The PDK used here is ASAP7 with modified .lib files: the timing, capacitance and power values were changed, while the .lef, .gds and wire RC files are unchanged. All results below are for the modified .lib, and differ from what the original PDK gives.

[src/rtl/calc_enc_seq_pkg.sv]
// Shared calculator definitions: ALU opcode width, button indices and the
// button-combination to opcode encoding.
package calc_pkg;

  localparam int unsigned ALU_OP_W = 4;
  typedef logic [ALU_OP_W-1:0] alu_op_t;

  localparam int unsigned BTN_D = 3;
  localparam int unsigned BTN_L = 2;
  localparam int unsigned BTN_C = 1;
  localparam int unsigned BTN_R = 0;

  localparam alu_op_t OP_NONE = 4'b0000;
  localparam alu_op_t OP_R    = 4'b0001;
  localparam alu_op_t OP_C    = 4'b0010;
  localparam alu_op_t OP_CR   = 4'b0110;
  localparam alu_op_t OP_L    = 4'b0100;
  localparam alu_op_t OP_LR   = 4'b1001;
  localparam alu_op_t OP_LC   = 4'b1010;
  localparam alu_op_t OP_LCR  = 4'b0101;

  function automatic alu_op_t encode_op(input logic [2:0] lcr);
    alu_op_t op;
    unique case (lcr)
      3'b000:  op = OP_NONE;
      3'b001:  op = OP_R;
      3'b010:  op = OP_C;
      3'b011:  op = OP_CR;
      3'b100:  op = OP_L;
      3'b101:  op = OP_LR;
      3'b110:  op = OP_LC;
      default: op = OP_LCR;
    endcase
    return op;
  endfunction

endpackage

[src/rtl/calc_enc_seq_if.sv]
// Button / opcode bundle between the board buttons and the calculator encoder.
interface calc_enc_seq_if
  import calc_pkg::*;
();

  logic      btnc;
  logic      btnl;
  logic      btnr;
  logic      btnd;
  alu_op_t   alu_op;
  logic      op_valid;
  logic [3:0] btn_stable;

  modport master (
    output btnc, btnl, btnr, btnd,
    input  alu_op, op_valid, btn_stable
  );

  modport slave (
    input  btnc, btnl, btnr, btnd,
    output alu_op, op_valid, btn_stable
  );

endinterface

[src/rtl/calc_enc_seq_btn_debounce.sv]
// Two-flop synchroniser followed by a stability counter; the output level only
// changes after DEBOUNCE_CYCLES consecutive cycles of disagreement.
module btn_debounce #(
  parameter int unsigned DEBOUNCE_CYCLES = 16
) (
  input  logic clk,
  input  logic reset,
  input  logic btn_in,
  output logic btn_out
);

  localparam int unsigned CNT_W = $clog2(DEBOUNCE_CYCLES + 1);
  localparam logic [CNT_W-1:0] CNT_LAST = CNT_W'(DEBOUNCE_CYCLES - 1);

  logic [1:0]       sync;
  logic [CNT_W-1:0] cnt;
  logic             stable;

  always_ff @(posedge clk) begin
    if (reset) begin
      sync   <= '0;
      cnt    <= '0;
      stable <= 1'b0;
    end else begin
      sync <= {sync[0], btn_in};
      // any cycle of agreement restarts the count, rejecting short glitches
      if (sync[1] == stable) begin
        cnt <= '0;
      end else if (cnt == CNT_LAST) begin
        stable <= ~stable;
        cnt    <= '0;
      end else begin
        cnt <= cnt + CNT_W'(1);
      end
    end
  end

  assign btn_out = stable;

endmodule

[src/rtl/calc_enc_seq.sv]
// Debounces the four calculator buttons and encodes {l,c,r} into an ALU opcode,
// either committed on a down-button press or tracked continuously.
module calc_enc_seq
  import calc_pkg::*;
#(
  parameter int unsigned DEBOUNCE_CYCLES = 16,
  parameter bit          COMMIT_MODE     = 1'b1
) (
  input  logic           clk,
  input  logic           reset,
  calc_enc_seq_if.slave  bus
);

  logic [3:0] raw;
  logic [3:0] stable;
  logic       btnd_prev;
  logic       commit;
  alu_op_t    lcr_op;
  alu_op_t    op_q, op_d;
  logic       valid_q, valid_d;

  assign raw = {bus.btnd, bus.btnl, bus.btnc, bus.btnr};

  for (genvar i = 0; i < 4; i++) begin : g_db
    btn_debounce #(.DEBOUNCE_CYCLES(DEBOUNCE_CYCLES)) u_db (
      .clk     (clk),
      .reset   (reset),
      .btn_in  (raw[i]),
      .btn_out (stable[i])
    );
  end

  always_comb begin
    lcr_op  = encode_op({stable[BTN_L], stable[BTN_C], stable[BTN_R]});
    commit  = stable[BTN_D] & ~btnd_prev;
    op_d    = op_q;
    valid_d = commit;
    if (!COMMIT_MODE || commit) begin
      op_d = lcr_op;
    end
  end

  always_ff @(posedge clk) begin
    if (reset) begin
      btnd_prev <= 1'b0;
      op_q      <= '0;
      valid_q   <= 1'b0;
    end else begin
      btnd_prev <= stable[BTN_D];
      op_q      <= op_d;
      valid_q   <= valid_d;
    end
  end

  assign bus.alu_op     = op_q;
  assign bus.op_valid   = valid_q;
  assign bus.btn_stable = stable;

endmodule

[src/flat_wrapper.sv]
// flat-port wrapper written by rule: the top's interface ports become plain ports
module calc_enc_seq_flat import calc_pkg::*;
#(
  parameter int unsigned DEBOUNCE_CYCLES = 16,
  parameter bit          COMMIT_MODE     = 1'b1
)
  (clk, reset, bus_btnc, bus_btnl, bus_btnr, bus_btnd, bus_alu_op, bus_op_valid, bus_btn_stable);
  calc_enc_seq_if bus_i ();
  input  logic clk;
  input  logic reset;
  input wire logic [$bits(bus_i.btnc)-1:0] bus_btnc;
  input wire logic [$bits(bus_i.btnl)-1:0] bus_btnl;
  input wire logic [$bits(bus_i.btnr)-1:0] bus_btnr;
  input wire logic [$bits(bus_i.btnd)-1:0] bus_btnd;
  output wire logic [$bits(bus_i.alu_op)-1:0] bus_alu_op;
  output wire logic [$bits(bus_i.op_valid)-1:0] bus_op_valid;
  output wire logic [$bits(bus_i.btn_stable)-1:0] bus_btn_stable;
  assign bus_i.btnc = bus_btnc;
  assign bus_i.btnl = bus_btnl;
  assign bus_i.btnr = bus_btnr;
  assign bus_i.btnd = bus_btnd;
  assign bus_alu_op = bus_i.alu_op;
  assign bus_op_valid = bus_i.op_valid;
  assign bus_btn_stable = bus_i.btn_stable;
  calc_enc_seq #(.DEBOUNCE_CYCLES(DEBOUNCE_CYCLES), .COMMIT_MODE(COMMIT_MODE)) u_core (.clk(clk), .reset(reset), .bus(bus_i));
endmodule
[config.mk]
export PLATFORM = asap7
export DESIGN_NAME = calc_enc_seq_flat
export DESIGN_NICKNAME = d
export VERILOG_FILES = /design/src/rtl/calc_enc_seq_pkg.sv /design/src/rtl/calc_enc_seq_if.sv /design/src/rtl/calc_enc_seq_btn_debounce.sv /design/src/rtl/calc_enc_seq.sv /design/src/flat_wrapper.sv
export SDC_FILE = /design/constraint.sdc
export NUM_CORES = 1
export LEC_CHECK = 0
export ABC_AREA = 1
export BUFFER_PORTS_ARGS = -buffer_cell BUFx2_ASAP7_75t_R
export CORE_MARGIN = 0.75
export CORE_UTILIZATION = 60
export CORNER = TC
export CTS_CLUSTER_DIAMETER = 25
export DETAILED_ROUTE_END_ITERATION = 16
export GPL_TIMING_DRIVEN = 1
export PLACE_DENSITY = 0.81
export SKIP_CTS_REPAIR_TIMING = 1
export SLEW_MARGIN = 20
export SYNTH_ARGS = -nofsm -noshare
export SYNTH_HDL_FRONTEND = slang
export SYNTH_SLANG_ARGS = --single-unit
export TC_NLDM_LIB_FILES = /design/modified/asap7sc7p5t_AO_RVT_TT_nldm_211120.lib /design/modified/asap7sc7p5t_INVBUF_RVT_TT_nldm_220122.lib /design/modified/asap7sc7p5t_OA_RVT_TT_nldm_211120.lib /design/modified/asap7sc7p5t_SIMPLE_RVT_TT_nldm_211120.lib /design/modified/asap7sc7p5t_SEQ_RVT_TT_nldm_220123.lib
export TNS_END_PERCENT = 10
[constraint.sdc]
# times in ps, capacitances in fF
create_clock -name clk -period 185 [get_ports clk]
set_clock_uncertainty 5 [all_clocks]
set_input_delay 46.25 -clock clk [delete_from_list [all_inputs] [get_ports clk]]
set_output_delay 46.25 -clock clk [all_outputs]
set_load 5 [all_outputs]
[asap7_excerpts/config.mk]
# Excerpt of asap7/config.mk
# The design's config.mk overrides what is set with ?=.
export DONT_USE_CELLS          = *x1p*_ASAP7* *xp*_ASAP7*
export DONT_USE_CELLS          += SDF* ICG*
export MIN_ROUTING_LAYER       ?= M2
export MIN_CLK_ROUTING_LAYER   ?= M4
export MAX_ROUTING_LAYER       ?= M7
[asap7_excerpts/tech.lef]
# Excerpt of asap7/lef/asap7_tech_1x_201209.lef
LAYER M1
  TYPE ROUTING ;
  DIRECTION VERTICAL ;
  PITCH 0.036 ;
  WIDTH 0.018 ;
END M1
LAYER M2
  TYPE ROUTING ;
  DIRECTION HORIZONTAL ;
  WIDTH 0.018 ;
  PITCH 0.045 0.036 ;
END M2
LAYER M3
  TYPE ROUTING ;
  DIRECTION VERTICAL ;
  PITCH 0.036 ;
  WIDTH 0.018 ;
END M3
LAYER M4
  TYPE ROUTING ;
  DIRECTION HORIZONTAL ;
  PITCH 0.048 ;
  WIDTH 0.024 ;
END M4
LAYER M5
  TYPE ROUTING ;
  DIRECTION VERTICAL ;
  PITCH 0.048 ;
  WIDTH 0.024 ;
END M5
LAYER M6
  TYPE ROUTING ;
  DIRECTION HORIZONTAL ;
  PITCH 0.064 ;
  WIDTH 0.032 ;
END M6
LAYER M7
  TYPE ROUTING ;
  DIRECTION VERTICAL ;
  PITCH 0.064 ;
  WIDTH 0.032 ;
  TYPE ROUTING ;
  DIRECTION VERTICAL ;
END M7
# Excerpt of asap7/lef/asap7sc7p5t_28_R_1x_220121a.lef
SITE asap7sc7p5t
  CLASS CORE ;
  SIZE 0.054 BY 0.270 ;
END asap7sc7p5t
[asap7_excerpts/setRC.tcl]
# Excerpt of asap7/setRC.tcl
# Resistance in kohm and capacitance in fF, per um of wire. Final timing uses extracted values instead.
set_layer_rc -layer M2 -resistance 4.62311E-02 -capacitance 1.84542E-01
set_layer_rc -layer M3 -resistance 3.63251E-02 -capacitance 1.53955E-01
set_layer_rc -layer M4 -resistance 2.03083E-02 -capacitance 1.89434E-01
set_layer_rc -layer M5 -resistance 1.93005E-02 -capacitance 1.71593E-01
set_layer_rc -layer M6 -resistance 1.18619E-02 -capacitance 1.76146E-01
set_layer_rc -layer M7 -resistance 1.25311E-02 -capacitance 1.47030E-01
set_wire_rc -signal -resistance 3.23151E-02 -capacitance 1.73323E-01
set_wire_rc -clock -resistance 5.13971E-02 -capacitance 1.44549E-01
[asap7_excerpts/modified/cells.lib]
/* modified .lib: these are not the original PDK's values */
/* Excerpt of the modified library that the flow read. It holds, for a selection of cell families,
   the type with the most instances after synthesis of run 1. It also covers part of the worst setup
   path after layout of run 1. Delay tables are given for some arcs of that path, cut to the rows
   and columns near its slews and loads. Further tables are examples, with their first few index
   points only. Units and nominal conditions, the same in each file, are given once. Other cells,
   attributes and tables are omitted. */
/* /design/modified/asap7sc7p5t_AO_RVT_TT_nldm_211120.lib (modified) */
library (asap7sc7p5t_AO_RVT_TT_nldm_211120) {
  delay_model : table_lookup;
  capacitive_load_unit (1,ff);
  leakage_power_unit : "1pW";
  time_unit : "1ps";
  voltage_unit : "1V";
  nom_voltage : 0.7;
  lu_table_template (delay_template_7x7_x1) {
    variable_1 : input_net_transition;
    variable_2 : total_output_net_capacitance;
  }
  cell (AOI21x1_ASAP7_75t_R) {
    area : 0.11664;
    leakage_power () {
      value : 57.1316;
    }
    pin (Y) {
      direction : output;
      function : "(!A1 * !B) + (!A2 * !B)";
      max_capacitance : 23.04;
      timing () {
        related_pin : "A1";
        timing_sense : negative_unate;
        timing_type : combinational;
        cell_rise (delay_template_7x7_x1) {
          index_1 ("5, 10, 20");
          index_2 ("0.36, 0.72, 1.44");
          values ( \
            "7.64831, 9.07864, 11.827", \
            "8.81575, 10.2325, 12.9973", \
            "10.5576, 12.2632, 15.3356" \
          );
        }
      }
    }
    pin (A1) {
      direction : input;
      capacitance : 0.934517;
      rise_capacitance : 0.923017;
      fall_capacitance : 0.934517;
    }
    pin (A2) {
      direction : input;
      capacitance : 0.809163;
      rise_capacitance : 0.809163;
      fall_capacitance : 0.808471;
    }
    pin (B) {
      direction : input;
      capacitance : 0.952871;
      rise_capacitance : 0.952871;
      fall_capacitance : 0.951216;
    }
  }
}
/* /design/modified/asap7sc7p5t_INVBUF_RVT_TT_nldm_220122.lib (modified) */
library (asap7sc7p5t_INVBUF_RVT_TT_nldm_211120) {
  lu_table_template (delay_template_7x7_x1) {
    variable_1 : input_net_transition;
    variable_2 : total_output_net_capacitance;
  }
  cell (BUFx12f_ASAP7_75t_R) {
    area : 0.26244;
    pin (Y) {
      direction : output;
      function : "A";
      max_capacitance : 368.64;
      timing () {
        related_pin : "A";
        timing_sense : positive_unate;
        timing_type : combinational;
        cell_rise (delay_template_7x7_x1) {
          index_1 ("10, 20");
          index_2 ("5.76, 11.52, 23.04");
          values ( \
            "15.6041, 17.9832, 22.1246", \
            "18.5785, 20.9462, 25.0905" \
          );
        }
      }
    }
    pin (A) {
      direction : input;
      capacitance : 1.78059;
      rise_capacitance : 1.78059;
      fall_capacitance : 1.77947;
    }
  }
  cell (BUFx2_ASAP7_75t_R) {
    area : 0.0729;
    leakage_power () {
      value : 57.2989;
    }
    pin (Y) {
      direction : output;
      function : "A";
      max_capacitance : 92.16;
    }
    pin (A) {
      direction : input;
      capacitance : 0.406052;
      rise_capacitance : 0.406052;
      fall_capacitance : 0.406015;
    }
  }
  cell (INVx1_ASAP7_75t_R) {
    area : 0.04374;
    leakage_power () {
      value : 22.5099;
    }
    pin (Y) {
      direction : output;
      function : "!A";
      max_capacitance : 46.08;
    }
    pin (A) {
      direction : input;
      capacitance : 0.564134;
      rise_capacitance : 0.564134;
      fall_capacitance : 0.563879;
    }
  }
  cell (INVx8_ASAP7_75t_R) {
    area : 0.1458;
    pin (Y) {
      direction : output;
      function : "!A";
      max_capacitance : 368.64;
      timing () {
        related_pin : "A";
        timing_sense : negative_unate;
        timing_type : combinational;
        cell_rise (delay_template_7x7_x1) {
          index_1 ("10, 20, 40, 80");
          index_2 ("5.76, 11.52");
          values ( \
            "6.92359, 9.30696", \
            "9.1096, 12.1913", \
            "12.2101, 16.3515", \
            "16.3286, 22.0487" \
          );
        }
      }
    }
    pin (A) {
      direction : input;
      capacitance : 4.19562;
      rise_capacitance : 4.19562;
      fall_capacitance : 4.19316;
    }
  }
}
/* /design/modified/asap7sc7p5t_OA_RVT_TT_nldm_211120.lib (modified) */
library (asap7sc7p5t_OA_RVT_TT_nldm_211120) {
  lu_table_template (delay_template_7x7_x1) {
    variable_1 : input_net_transition;
    variable_2 : total_output_net_capacitance;
  }
  cell (OAI21x1_ASAP7_75t_R) {
    area : 0.11664;
    leakage_power () {
      value : 93.857;
    }
    pin (Y) {
      direction : output;
      function : "(!A1 * !A2) + (!B)";
      max_capacitance : 46.08;
      timing () {
        related_pin : "A1";
        timing_sense : negative_unate;
        timing_type : combinational;
        cell_rise (delay_template_7x7_x1) {
          index_1 ("5, 10");
          index_2 ("0.72, 1.44");
          values ( \
            "6.61222, 8.4361", \
            "7.5831, 9.42528" \
          );
        }
      }
    }
    pin (A1) {
      direction : input;
      capacitance : 1.1569;
      rise_capacitance : 1.1569;
      fall_capacitance : 1.14093;
    }
    pin (A2) {
      direction : input;
      capacitance : 0.990597;
      rise_capacitance : 0.990597;
      fall_capacitance : 0.990519;
    }
    pin (B) {
      direction : input;
      capacitance : 1.30072;
      rise_capacitance : 1.29849;
      fall_capacitance : 1.30072;
    }
  }
}
/* /design/modified/asap7sc7p5t_SIMPLE_RVT_TT_nldm_211120.lib (modified) */
library (asap7sc7p5t_SIMPLE_RVT_TT_nldm_211120) {
  lu_table_template (delay_template_7x7_x1) {
    variable_1 : input_net_transition;
    variable_2 : total_output_net_capacitance;
  }
  power_lut_template (power_template_7x7_x1) {
    variable_1 : input_transition_time;
    variable_2 : total_output_net_capacitance;
  }
  cell (AND3x4_ASAP7_75t_R) {
    area : 0.20412;
    leakage_power () {
      value : 169.346;
    }
    pin (Y) {
      direction : output;
      function : "(A * B * C)";
      max_capacitance : 184.32;
      timing () {
        related_pin : "A";
        timing_sense : positive_unate;
        timing_type : combinational;
        cell_rise (delay_template_7x7_x1) {
          index_1 ("5, 10, 20");
          index_2 ("2.88, 5.76, 11.52");
          values ( \
            "16.4434, 19.1907, 23.7582", \
            "17.4174, 20.0614, 24.6216", \
            "19.2973, 22.03, 26.5835" \
          );
        }
      }
      internal_power () {
        related_pin : "C";
        rise_power (power_template_7x7_x1) {
          index_1 ("5, 10, 20");
          index_2 ("2.88, 5.76, 11.52");
          values ( \
            "0.199111, 0.206216, 0.215182", \
            "0.197209, 0.20444, 0.213602", \
            "0.194189, 0.200889, 0.209738" \
          );
        }
      }
    }
    pin (A) {
      direction : input;
      capacitance : 0.855623;
      rise_capacitance : 0.854406;
      fall_capacitance : 0.855623;
    }
    pin (B) {
      direction : input;
      capacitance : 0.819445;
      rise_capacitance : 0.819445;
      fall_capacitance : 0.78808;
    }
    pin (C) {
      direction : input;
      capacitance : 0.84692;
      rise_capacitance : 0.84692;
      fall_capacitance : 0.814644;
    }
  }
  cell (NAND2x1_ASAP7_75t_R) {
    area : 0.08748;
    leakage_power () {
      value : 61.1278;
    }
    pin (Y) {
      direction : output;
      function : "(!A) + (!B)";
      max_capacitance : 46.08;
      timing () {
        related_pin : "A";
        timing_sense : negative_unate;
        timing_type : combinational;
        cell_rise (delay_template_7x7_x1) {
          index_1 ("5, 10");
          index_2 ("0.72, 1.44, 2.88");
          values ( \
            "6.95266, 8.93867, 12.8123", \
            "8.10197, 10.1532, 14.0139" \
          );
        }
      }
      internal_power () {
        related_pin : "B";
        rise_power (power_template_7x7_x1) {
          index_1 ("5, 10, 20");
          index_2 ("0.72, 1.44, 2.88");
          values ( \
            "0.137665, 0.143142, 0.147577", \
            "0.13225, 0.13654, 0.141503", \
            "0.126892, 0.130156, 0.135102" \
          );
        }
      }
    }
    pin (A) {
      direction : input;
      capacitance : 0.673324;
      rise_capacitance : 0.673324;
      fall_capacitance : 0.6487;
    }
    pin (B) {
      direction : input;
      capacitance : 0.673425;
      rise_capacitance : 0.672413;
      fall_capacitance : 0.673425;
    }
  }
  cell (NOR2x1_ASAP7_75t_R) {
    area : 0.08748;
    leakage_power () {
      value : 65.6502;
    }
    pin (Y) {
      direction : output;
      function : "(!A * !B)";
      max_capacitance : 46.08;
      timing () {
        related_pin : "A";
        timing_sense : negative_unate;
        timing_type : combinational;
        cell_rise (delay_template_7x7_x1) {
          index_1 ("5, 10");
          index_2 ("0.72, 1.44, 2.88");
          values ( \
            "6.64724, 8.65669, 12.6153", \
            "7.72415, 9.74946, 13.7287" \
          );
        }
      }
    }
    pin (A) {
      direction : input;
      capacitance : 0.86117;
      rise_capacitance : 0.828819;
      fall_capacitance : 0.86117;
    }
    pin (B) {
      direction : input;
      capacitance : 0.874775;
      rise_capacitance : 0.874775;
      fall_capacitance : 0.872651;
    }
  }
  cell (XOR2x2_ASAP7_75t_R) {
    area : 0.16038;
    leakage_power () {
      value : 153.149;
    }
    pin (Y) {
      direction : output;
      function : "(A * !B) + (!A * B)";
      max_capacitance : 92.16;
      timing () {
        related_pin : "A";
        timing_sense : positive_unate;
        timing_type : combinational;
        when : "!B";
        cell_rise (delay_template_7x7_x1) {
          index_1 ("5, 10, 20");
          index_2 ("1.44, 2.88");
          values ( \
            "18.3659, 21.4806", \
            "19.3276, 22.4403", \
            "21.111, 24.2091" \
          );
        }
      }
    }
    pin (A) {
      direction : input;
      capacitance : 0.930045;
      rise_capacitance : 0.847538;
      fall_capacitance : 0.930045;
    }
    pin (B) {
      direction : input;
      capacitance : 0.981751;
      rise_capacitance : 0.981751;
      fall_capacitance : 0.97398;
    }
  }
}
/* /design/modified/asap7sc7p5t_SEQ_RVT_TT_nldm_220123.lib (modified) */
library (asap7sc7p5t_SEQ_RVT_TT_nldm_220123) {
  lu_table_template (delay_template_7x7) {
    variable_1 : input_net_transition;
    variable_2 : total_output_net_capacitance;
  }
  power_lut_template (passive_power_template_7x1) {
    variable_1 : input_transition_time;
  }
  cell (DFFHQNx1_ASAP7_75t_R) {
    area : 0.2916;
    leakage_power () {
      value : 151.626;
    }
    pin (QN) {
      direction : output;
      function : "IQN";
      max_capacitance : 46.08;
    }
    pin (CLK) {
      direction : input;
      capacitance : 0.346557;
      rise_capacitance : 0.346361;
      fall_capacitance : 0.346557;
      internal_power () {
        when : "(!D * !QN)";
        fall_power (passive_power_template_7x1) {
          index_1 ("5, 10");
          values ( \
            "0.321349, 0.319427" \
          );
        }
      }
    }
    pin (D) {
      direction : input;
      capacitance : 0.40794;
      rise_capacitance : 0.40794;
      fall_capacitance : 0.405665;
    }
    ff (IQN,IQNN) {
      clocked_on : "CLK";
      next_state : "!D";
    }
  }
  cell (DFFHQNx2_ASAP7_75t_R) {
    area : 0.30618;
    pin (QN) {
      direction : output;
      function : "IQN";
      max_capacitance : 92.16;
      timing () {
        related_pin : "CLK";
        timing_sense : non_unate;
        timing_type : rising_edge;
        cell_fall (delay_template_7x7) {
          index_1 ("20, 40, 80");
          index_2 ("2.88, 5.76");
          values ( \
            "53.7609, 61.1815", \
            "58.2314, 65.655", \
            "64.4056, 71.8299" \
          );
        }
      }
    }
    pin (CLK) {
      direction : input;
      capacitance : 0.346647;
      rise_capacitance : 0.346647;
      fall_capacitance : 0.346397;
    }
    pin (D) {
      direction : input;
      capacitance : 0.408091;
      rise_capacitance : 0.408091;
      fall_capacitance : 0.405788;
    }
    ff (IQN,IQNN) {
      clocked_on : "CLK";
      next_state : "!D";
    }
  }
}
The following results are with the modified .lib, not the original.
# --- Word level (Yosys, flattened, before mapping) ---
# Index checks and enable logic that the tools add are counted.
# W data, S select, Z words.
totals:
  out_inout_bits: 9
  latch_bits: 0
  memories: 0
  input_bits: 6
  register_bits: 38
  mem_bits_ro: 0
  mem_bits_rw: 0
op_classes:
  n_div: 0
  n_addsub: 4
  multipliers: 0
  eq_ne: 14
  n_shift: 0
  magnitude_cmp: 0
  n_reduce_logical: 9
  mux: 1
  n_bitwise: 10
op_table:
  columns: ["operator", "count"]
  rows:
  - ["$pmux W4 S7", 1]
  - ["$add A5 B1 Y5 const B", 4]
  - ["$eq A5 B4 Y1 const B", 4]
  - ["$reduce_or A3 Y1", 4]
  - ["$eq A3 B3 Y1 const B", 3]
  - ["$not A1 Y1", 9]
  - ["$reduce_and A2 Y1", 4]
  - ["$eq A3 B2 Y1 const B", 2]
  - ["$eq A1 B1 Y1", 4]
  - ["$eq A3 B1 Y1 const B", 1]
  - ["$logic_not A3 Y1", 1]
  - ["$and A1 B1 Y1", 1]

# --- Logic depth before layout (Yosys ltp) ---
# Gate-level depths: netlist of run 1.
depth:
  ltp_word: 3
  ltp_mapped: 7
  ltp_nobuf: 6

# --- Modules after synthesis ---
# From an unflattened synthesis of run 1, not the netlist that was laid out.
hier_totals:
  cells_unflattened: 192
  hier_area_um2: 27.119
by_module_without_submodules:
  columns: ["mod", "area_each_um2", "n_inst", "cells_each"]
  rows:
  - ["btn_debounce", 5.599, 4, 38]
  - ["calc_enc_seq", 4.724, 1, 40]

# --- Worst setup path after synthesis of run 1 ---
# No wires, ideal clock.
synth_timing:
  path_kind: "reg-to-output"
  start: "reg u_core.g_db[3].u_db.stable"
  end: "out bus_btn_stable[3]"
  t_arrival_ps: 90.0
  path_stages_with_launch: 4
  required_ps: 133.8
  setup_slack_ps: 43.7
  cell_sequence: "DFFHQNx1 BUFx12f INVx8 BUFx2"
synth_rtl:
  columns: ["item", "line_no", "source"]
  rows:
  - ["from (decl)", "calc_enc_seq_btn_debounce.sv:17", "logic stable;"]
  - ["from (signal assigned)", "calc_enc_seq_btn_debounce.sv:30", "stable <= ~stable;"]
  - ["to (decl)", "flat_wrapper.sv:17", "output wire logic [$bits(bus_i.btn_stable)-1:0] bus_btn_stable;"]
# No word-level cell between the ends.

# --- Worst setup path in the final report of run 1 ---
layout_timing:
  start: "reg u_core.g_db[2].u_db.stable"
  end: "out bus_btn_stable[2]"
layout_rtl:
  columns: ["item", "line_no"]
  rows:
  - ["from (decl)", "calc_enc_seq_btn_debounce.sv:17"]
  - ["from (signal assigned)", "calc_enc_seq_btn_debounce.sv:30"]
# No word-level cell between the ends.

# --- Use of the excerpt's cells after synthesis of run 1 ---
synth_cells_by_type:
  columns: ["cell", "count", "area_um2"]
  rows:
  - ["DFFHQNx1", 38, 11.081]
  - ["NAND2x1", 27, 2.362]
  - ["INVx1", 27, 1.181]
  - ["NOR2x1", 20, 1.750]
  - ["AND3x4", 9, 1.837]
  - ["OAI21x1", 7, 0.816]
  - ["XOR2x2", 4, 0.642]
  - ["BUFx2", 4, 0.292]
  - ["BUFx12f", 3, 0.787]
  - ["INVx8", 2, 0.292]
  - ["AOI21x1", 1, 0.117]
  - ["types not in the excerpt (13)", 45, 5.599]
  - ["all cells", 187, 26.754]

# --- Worst setup path after layout of run 1, arc by arc ---
# Extracted parasitics: loads include the wires, and delays are computed at the effective capacitance, not at the whole load.
layout_path_start:
  path_kind: "reg-to-output"
  launch_clock_arrival_ps: 42.4
layout_path_arcs:
  columns: ["cell", "arc", "edges", "input_wire_delay_ps", "input_slew_ps", "fanout", "load_cap_fF", "cell_delay_ps", "t_out_ps"]
  rows:
  - ["DFFHQNx2", "CLK -> QN", "rise -> fall", 0.0, 24.8, 2, 4.75, 59.6, 102.0]
  - ["INVx8", "A -> Y", "fall -> rise", 0.2, 30.7, 3, 4.84, 10.1, 112.3]
  - ["BUFx12f", "A -> Y", "rise -> rise", 0.3, 11.1, 1, 5.17, 15.5, 128.1]
layout_capture:
  t_arrival_ps: 128.7
  required_ps: 133.8
  setup_slack_ps: 5.0

The following results are with the modified .lib, not the original.
==> results of run 1 <==
==> power groups by stage <==
stage / clock [mW] / sequential, mW / combinational [mW]
floorplan: 0 / 0.144 / 0.0116
global placement: 0 / 0.144 / 0.0119
detailed placement: 0 / 0.144 / 0.0122
CTS: 0.0792 / 0.139 / 0.0122
global route: 0.0864 / 0.139 / 0.0130
finish: 0.0771 / 0.139 / 0.0121
==> path summary, 6_finish.rpt <==
| path | cells after the start | startpoint | endpoint |
|---|---|---|---|
| setup / recovery | 2 | u_core.g_db[2].u_db.btn_out | bus_btn_stable[2] |
| hold / removal | 2 | bus_btnd | u_core.g_db[3].u_db.sync[0] |
| setup reg to reg | 4 | u_core.g_db[3].u_db.btn_out | u_core.g_db[3].u_db.cnt[4] |
| hold reg to reg | 1 | u_core.g_db[0].u_db.sync[0] | u_core.g_db[0].u_db.sync[1] |
==> cells in the mapped netlist, types with 2 or more instances <==
library cell  instances
XOR2x2                4
INVx8                 2
BUFx2                 4
AND3x2                9
NOR2x1               20
NAND3x1               4
INVx1                27
NOR2x2                7
BUFx6f                2
BUFx12f               3
OA21x2                3
NAND2x2               7
OAI21x1               7
XNOR2x2               3
INVx4                 2
AND3x4                9
DFFHQNx1             38
NAND2x1              27
AND2x2                4
==> cell families (layout without fill, tap and decap cells) <==
family / count (synthesis) / count (layout)
AOI/OAI and AO/OA: 11 / 11
xor gates and xnor gates: 8 / 8
buffers and inverters: 42 / 65
DFF: 38 / 38
and+or+nand+nor: 88 / 88
==> per-layer routing <==
layer,vias up,global-route usage,wire [µm]
M7,-,0,0
M6,0,0,0
M5,0,0.0333,8
M4,8,0.0223,16
M3,37,0.127,164
M2,717,0.135,126
M1,595,-,-
==> sequential cells by signal, summed over array words and instances (netlist names) <==
name                      count
u_core.btnd_prev              1
u_core.bus.alu_op             4
u_core.bus.op_valid           1
u_core.g_db.u_db.btn_out      4
u_core.g_db.u_db.cnt         20
u_core.g_db.u_db.sync         8
==> final cells by class <==
class	count	area, µm²
Timing Repair Buffer	25	2.48
Clock buffer	5	0.365
Tap cell	48	1.40
Inverter	33	1.78
Sequential cell	38	11.1
Clock inverter	2	0.117
Fill cell	205	13.3
Multi-Input combinational cell	107	12.5
==> cell usage in the layout, fill, tap and decap left out, drive strengths merged <==
cell type	n
AND2	4
AND3	19
AOI21	1
BUF	30
DFFHQN	38
INV	35
NAND2	34
NAND3	4
NOR2	27
OA21	3
OAI21	7
XNOR2	3
XOR2	5
==> results.yml, run 1 <==
detailed_routing:
  wire_per_inst_um: 1.22
  drt_iter0_drc: 1
  drt-pass1-iter-count: 3
  drc: 0
  ant_nets: 0
  vias_per_cell: 5.26
  wl_um: 314
  vias: 1357
placement:
  dp.cells: 240
  detailedPlace.worstSlack_ps: 27.6
  dp_hpwl_um: 248
  gp_congestion: 0.530
  postPlaceCellArea_um2: 27.8
  io_buffers: 14
grt:
  grt_pass1_wl_um: 550
  gr-usage-all-layers: 0.0648
  grt_pass1_vias: 1351
  grt_max_degree: 16
  overflow: 0
final_layout:
  layoutNonFillerInstCount: 258
  area_delta_synth_final_pct: 11.3
  n_antenna_cell: 0
  layout.nets: 216
  fin_area_um2: 29.8
  post-route-util: 0.692
  layout-drive-gt1-share: 0.414
timing:
  finalCritPeriodShare: 0.973
  setup_viol: 0
  worst_slew_pin_slew_ps: 43.4
  fin_ws_ps: 5.04
  fin_crit_ps: 180
  max_slew_margin: 0.864
  rsz0062_at_grt: "true"
  slew_viol_final: 0
  max_freq_mhz: 5560
  hold_ws_ps: 10.1
  fin_setup_tns_ps: 0
  hold_viol_final: 0
pwr:
  internal-power_mw: 0.158
  combPwrFrac: 0.053
  clockPowerShare: 0.339
  p_leak_nw: 17.4
  finalPower_mw: 0.228
  p_seq_frac: 0.608
  power_density_nw_per_um2: 7650
  vdd_drop_max_uv: 1850
  switching_share: 0.306
  p_switching_mw: 0.0697
floorplan:
  die_area_um2: 66.9
  core_um2: 43.0
  rows: 24
  die_h_um: 8.18
  die_w_um: 8.18
  initial_core_util: 0.622
  io_pins: 15
synthesis:
  synthTopCellsByArea: "DFFHQNx1, NAND2x1, AND3x4"
  yosysSeqAreaShare: 0.414
  avgSynthCellArea_um2: 0.143
  synth-compound-area-share: 0.0463
  synth_comb_area_leader: "simple AND/OR/NAND/NOR gates"
  ys_ff_latch: 38
  synth_cells: 187
  synth_fp_nets: 193
  synthXorXnorAreaFrac: 0.0485
  yosys.area_share.simple: 0.373
  synth_adder_area_share: 0
  synthFlopType: "DFFHQNx1"
  yosys.area.top_type: "DFFHQNx1"
  synth_top_area_frac: 0.414
  synth_area_um2: 26.8
  synthArstFlopShare: 0
  ys_types: 24
  yosys_warnings: 1
critical_path:
  start_kind: "flop"
  crit_buf_inv: 2
  rrSetupSlack_ps: 39
  critical_path.cell_chain: "INVx8 > BUFx12f"
  critPathCaptureType: "output port"
  crit_slowest_cell: "DFFHQNx2"
  crit_type: "flop to output port"
  cp_max_fo: 3
  critical_path.top_delay_family: "flip-flops"
  arrival_ps: 129
  max_stage_delay_ps: 60
  cp.required_ps: 134
clock_tree:
  cts_max_path_buffers: 2
  clockRootBuffer: "BUFx2"
  cts_tree: "done"
  clkSinkCount: 38
  clk_pin_slew_worst_paths_ps: 25
  cts_made_buffers: 5
  htreeDepth: 2
  insertion_delay_ps: 43
outcome:
  outcome: "completed"
min_path:
  hold_path.class: "primary input to flop"
flow_run:
  max_cap_viol_count: 0
Note: power is estimated with default switching activity, not from simulation.
==> run 2: changes to the inputs <==
--- a/config.mk
+++ b/config.mk
@@ -8,12 +8,12 @@
 export ABC_AREA = 1
 export BUFFER_PORTS_ARGS = -buffer_cell BUFx2_ASAP7_75t_R
 export CORE_MARGIN = 0.75
-export CORE_UTILIZATION = 60
+export CORE_UTILIZATION = 55
 export CORNER = TC
 export CTS_CLUSTER_DIAMETER = 25
 export DETAILED_ROUTE_END_ITERATION = 16
 export GPL_TIMING_DRIVEN = 1
-export PLACE_DENSITY = 0.81
+export PLACE_DENSITY = 0.76
 export SKIP_CTS_REPAIR_TIMING = 1
 export SLEW_MARGIN = 20
 export SYNTH_ARGS = -nofsm -noshare
The following results are with the modified .lib, not the original.
==> results.yml, run 2 (synthesis gave the netlist of run 1 again) <==
placement:
  gp_congestion: 0.531
  postPlaceCellArea_um2: 27.9
  io_buffers: 14
  dp_hpwl_um: 246
timing:
  max_slew_margin: 0.867
  finalCritPeriodShare: 0.977
  slew_viol_final: 0
  fin_crit_ps: 181
  hold_viol_final: 0
  setup_viol: 0
  rsz0062_at_grt: "true"
  max_freq_mhz: 5530
  worst_slew_pin_slew_ps: 42.5
final_layout:
  layout.nets: 217
  regMostFlops: "u_core.g_db.u_db.cnt"
  reg.largest.list: "u_core.g_db.u_db.cnt x20, u_core.g_db.u_db.sync x8"
  area_delta_synth_final_pct: 13.4
  n_antenna_cell: 0
  mostFrequentLayoutCell: "DFFHQNx1"
  seq_area_um2: 11.1
  fillers: 218
  multiInputGateArea_um2: 12.5
  largest_reg_flops: 20
  final_cell_mix: "DFFHQNx1, INVx1, NAND2x1"
  fin_area_um2: 30.3
  post-route-util: 0.645
  layout-drive-gt1-share: 0.420
critical_path:
  critPathCaptureType: "output port"
  start_kind: "flop"
  r2r-start: "u_core.g_db[2].u_db.btn_out"
  cp_max_fo: 3
  cp.required_ps: 134
  crit_type: "flop to output port"
  startpoint: "u_core.g_db[3].u_db.btn_out"
  ff2ff_path_depth: 4
  rrSetupSlack_ps: 40
  timing.rr.end: "u_core.g_db[2].u_db.cnt[2]"
  arrival_ps: 130
  worstSetupEndpoint: "bus_btn_stable[3]"
pwr:
  combPwrFrac: 0.047
  internal-power_mw: 0.185
  vdd_drop_max_uv: 2030
  p_leak_nw: 17.7
  clockPowerShare: 0.412
  p_seq_frac: 0.540
  p_switching_mw: 0.0714
  switching_share: 0.279
  power_density_nw_per_um2: 8440
clock_tree:
  insertion_delay_ps: 44
  htreeDepth: 2
  cts_made_buffers: 5
  clk_pin_slew_worst_paths_ps: 26
  cts_tree: "done"
  cts_max_path_buffers: 2
  clkSinkCount: 38
  clockRootBuffer: "BUFx2"
detailed_routing:
  drt-pass1-iter-count: 2
  drt_iter0_drc: 5
  wire_per_inst_um: 1.18
  ant_nets: 0
  vias: 1330
  wl_um: 308
  vias_per_cell: 5.08
  drc: 0
min_path:
  hold_path.class: "primary input to flop"
grt:
  gr-usage-all-layers: 0.0619
  grt_pass1_wl_um: 536
  grt_max_degree: 16
  overflow: 0
  grt_pass1_vias: 1321
floorplan:
  io_pins: 15
  core_um2: 47.0
  initial_core_util: 0.569
  die_h_um: 8.47
  rows: 25
  die_area_um2: 71.8
  die_w_um: 8.47
outcome:
  outcome: "completed"
flow_run:
  max_cap_viol_count: 0
[run 2: cell count changes in the layout (fill, tap and decap cells not counted), sizes merged]
cell  before  now
INV       35   33
BUF       30   34
[run 2: how the worst min path moves through the flow]
stage / start / end / slack [ps] / cells past startpoint
after global placement: u_core.g_db[2].u_db.sync[0] / u_core.g_db[2].u_db.sync[1] / 30 / 1
after floorplan: u_core.g_db[0].u_db.sync[0] / u_core.g_db[0].u_db.sync[1] / 30 / 1
after CTS: bus_btnr / u_core.g_db[0].u_db.sync[0] / 8 / 2
after detailed placement: u_core.g_db[2].u_db.sync[0] / u_core.g_db[2].u_db.sync[1] / 30 / 1
after global routing: bus_btnr / u_core.g_db[0].u_db.sync[0] / 4 / 2
final: bus_btnr / u_core.g_db[0].u_db.sync[0] / 9 / 2
[run 2: power groups by stage]
stage	clock network, mW	logic [mW]	registers, mW
6_report	0.106	0.0121	0.138
5_1_grt	0.116	0.0130	0.139
4_1_cts	0.107	0.0123	0.138
3_5_place_dp	0	0.0122	0.144
3_3_place_gp	0	0.0119	0.144
2_1_floorplan	0	0.0116	0.144
[run 2: worst max-delay path: stages (launching register included)]
cell and delay (ps):
DFFHQNx2 60, INVx8 10, BUFx12f 16
[run 2: cell type report]
class | instances | share of cell area
multi-input cells | 107 | 0.413
clock buffers | 8 | 0.0293
repair buffers | 26 | 0.0846
flip-flops and latches | 38 | 0.367
inverters | 33 | 0.0586
well taps | 50 | 0.0481
[run 2: through the flow]
step                      setup slack (ps)  instances  power (mW)  hold slack [ps]  setup TNS [ps]
final                                 4.24        262       0.256             8.91               0
after global routing                 -1.18        262       0.267             3.62           -1.81
after CTS                            -19.1        250       0.258             7.54           -61.9
after detailed placement              28.5        242       0.156             30.4               0
after global placement                30.7        242       0.156             30.4               0
after floorplan                       43.7        187       0.156             29.6               0
[run 2: routing by layer]
| metal | global-route usage | wire [µm] | vias up |
|---|---|---|---|
| M2 | 0.124 | 124 | 691 |
| M6 | 0 | 0 | 0 |
| M3 | 0.123 | 153 | 32 |
| M1 | - | - | 598 |
| M5 | 0.0269 | 9 | 0 |
| M4 | 0.0298 | 20 | 9 |
| M7 | 0 | 0 | - |
==> run 3: changes to the inputs <==
--- a/config.mk
+++ b/config.mk
@@ -8,12 +8,12 @@
 export ABC_AREA = 1
 export BUFFER_PORTS_ARGS = -buffer_cell BUFx2_ASAP7_75t_R
 export CORE_MARGIN = 0.75
-export CORE_UTILIZATION = 55
+export CORE_UTILIZATION = 54
 export CORNER = TC
 export CTS_CLUSTER_DIAMETER = 25
 export DETAILED_ROUTE_END_ITERATION = 16
 export GPL_TIMING_DRIVEN = 1
-export PLACE_DENSITY = 0.76
+export PLACE_DENSITY = 0.77
 export SKIP_CTS_REPAIR_TIMING = 1
 export SLEW_MARGIN = 20
 export SYNTH_ARGS = -nofsm -noshare
==> constraint.sdc (replaced) <==
# times in ps, capacitances in fF
create_clock -name clk -period 150 [get_ports clk]
set_clock_uncertainty 5 [all_clocks]
set_input_delay 37.5 -clock clk [delete_from_list [all_inputs] [get_ports clk]]
set_output_delay 37.5 -clock clk [all_outputs]
set_load 5 [all_outputs]
The following results are with the modified .lib, not the original.
==> results.yml, run 3 (synthesis gave the netlist of run 1 again) <==
final_layout:
  final_cell_mix: "DFFHQNx1, NAND2x1, INVx1"
  regMostFlops: "u_core.g_db.u_db.cnt"
  area_delta_synth_final_pct: 16.4
  layout-drive-gt1-share: 0.445
  largest_reg_flops: 20
  reg.largest.list: "u_core.g_db.u_db.cnt x20, u_core.g_db.u_db.sync x8"
  n_antenna_cell: 0
  layoutNonFillerInstCount: 268
  mostFrequentLayoutCell: "DFFHQNx1"
  layout.nets: 223
timing:
  slew_viol_final: 0
  finalCritPeriodShare: 1.16
  worst_slew_pin_slew_ps: 34.9
  fin_crit_ps: 174
  rsz0062_at_grt: "true"
  fin_ws_ps: -23.6
  max_slew_margin: 0.891
  setup_viol: 9
  max_freq_mhz: 5760
  hold_viol_final: 0
critical_path:
  crit_buf_inv: 2
  critical_path.cell_chain: "INVx8 > BUFx12f"
  timing.rr.end: "u_core.bus.alu_op[2]"
  arrival_ps: 131
  ff2ff_path_depth: 6
  crit_slowest_cell: "DFFHQNx2"
  start_kind: "flop"
  cp_max_fo: 3
  r2r-start: "u_core.g_db[0].u_db.btn_out"
  rrSetupSlack_ps: 2
  critical_path.top_delay_family: "flip-flops"
  cp.required_ps: 108
  critPathCaptureType: "output port"
  crit_type: "flop to output port"
  max_stage_delay_ps: 62
min_path:
  hp-start: "reset"
  hold_path.class: "primary input to flop"
  min_to: "u_core.g_db[2].u_db.btn_out"
  holdPathStages: 4
grt:
  gr-usage-all-layers: 0.0590
  grt_pass1_wl_um: 523
  grt_pass1_vias: 1360
  grt_max_degree: 16
  overflow: 0
detailed_routing:
  wl_um: 308
  wire_per_inst_um: 1.15
  ant_nets: 0
  drc: 0
  vias_per_cell: 5.09
  vias: 1364
  drt-pass1-iter-count: 2
  drt_iter0_drc: 3
floorplan:
  initial_core_util: 0.565
  die_h_um: 8.54
  rows: 25
  core_um2: 47.4
  io_pins: 15
  die_area_um2: 72.9
  die_w_um: 8.54
clock_tree:
  clk_pin_slew_worst_paths_ps: 26
  cts_tree: "done"
  cts_made_buffers: 5
  cts_max_path_buffers: 2
  htreeDepth: 2
  insertion_delay_ps: 43
  clockRootBuffer: "BUFx2"
  clkSinkCount: 38
pwr:
  p_switching_mw: 0.0868
  clockPowerShare: 0.369
  combPwrFrac: 0.055
  vdd_drop_max_uv: 2810
  power_density_nw_per_um2: 9530
  finalPower_mw: 0.297
  p_leak_nw: 18.6
  p_seq_frac: 0.576
  switching_share: 0.293
  internal-power_mw: 0.210
outcome:
  violations: "negative setup slack"
  outcome: "finished, violations left"
placement:
  detailedPlace.worstSlack_ps: 8.67
  dp_hpwl_um: 246
  gp_congestion: 0.532
  dp.cells: 246
  io_buffers: 14
flow_run:
  max_cap_viol_count: 0
-- run 3: changes by cell type in the layout (fill, tap and decap cells not counted), moves of 2 or more --
cell    change
BUFx6f      +5
INVx2       +4
INVx1       -3
BUFx3       +2
BUFx8       -2
-- run 3: power groups by stage --
stage                     logic, mW  clock network, mW  registers, mW
after global placement       0.0151                  0          0.178
final                        0.0164              0.110          0.171
after floorplan              0.0143                  0          0.178
after global routing         0.0176              0.123          0.171
after CTS                    0.0156              0.113          0.171
after detailed placement     0.0156                  0          0.178
-- run 3: worst reg2reg max path: stages (launching register included) --
cell      delay [ps]
DFFHQNx1          51
BUFx3             24
BUFx3             18
XOR2x1            22
OAI21x1            9
NAND2x1            5
INVx1              5
-- run 3: per-stage QoR --
step	utilization	hold WS, ps	cell area [µm²]	setup TNS (ps)
3_5_place_dp	0.595	30.2	28.2	0
4_1_cts	0.610	-0.101	28.9	-206
6_report	0.657	13.0	31.1	-108
3_3_place_gp	0.595	29.9	28.2	0
2_1_floorplan	-	29.6	26.8	0
5_1_grt	0.657	9.18	31.1	-176
-- run 3: per-layer routing --
| metal | GRT usage | routed length, µm |
|---|---|---|
| M2 | 0.112 | 116 |
| M6 | 0 | 0 |
| M7 | 0 | 0 |
| M5 | 0.0162 | 4 |
| M4 | 0.0314 | 18 |
| M3 | 0.127 | 168 |
-- run 3: layout make-up --
cell class,instances,area (µm²)
fillers,240,16.3
repair buffers,32,3.54
well taps,50,1.46
inverters,33,1.82
clock inverters,1,0.0583
clock buffers,7,0.612
flip-flops and latches,38,11.1
multi-input cells,107,12.5
-- run 3: worst max path at each step --
stage / to / slack, ps / cells past startpoint / from
6_report: bus_btn_stable[3] / -24 / 2 / u_core.g_db[3].u_db.btn_out
5_1_grt: bus_btn_stable[3] / -31 / 2 / u_core.g_db[3].u_db.btn_out
2_1_floorplan: bus_btn_stable[3] / 17 / 3 / u_core.g_db[3].u_db.btn_out
3_3_place_gp: u_core.bus.alu_op[0] / 13 / 5 / u_core.g_db[3].u_db.btn_out
3_5_place_dp: u_core.bus.alu_op[0] / 9 / 5 / u_core.g_db[3].u_db.btn_out
4_1_cts: bus_btn_stable[3] / -38 / 2 / u_core.g_db[3].u_db.btn_out
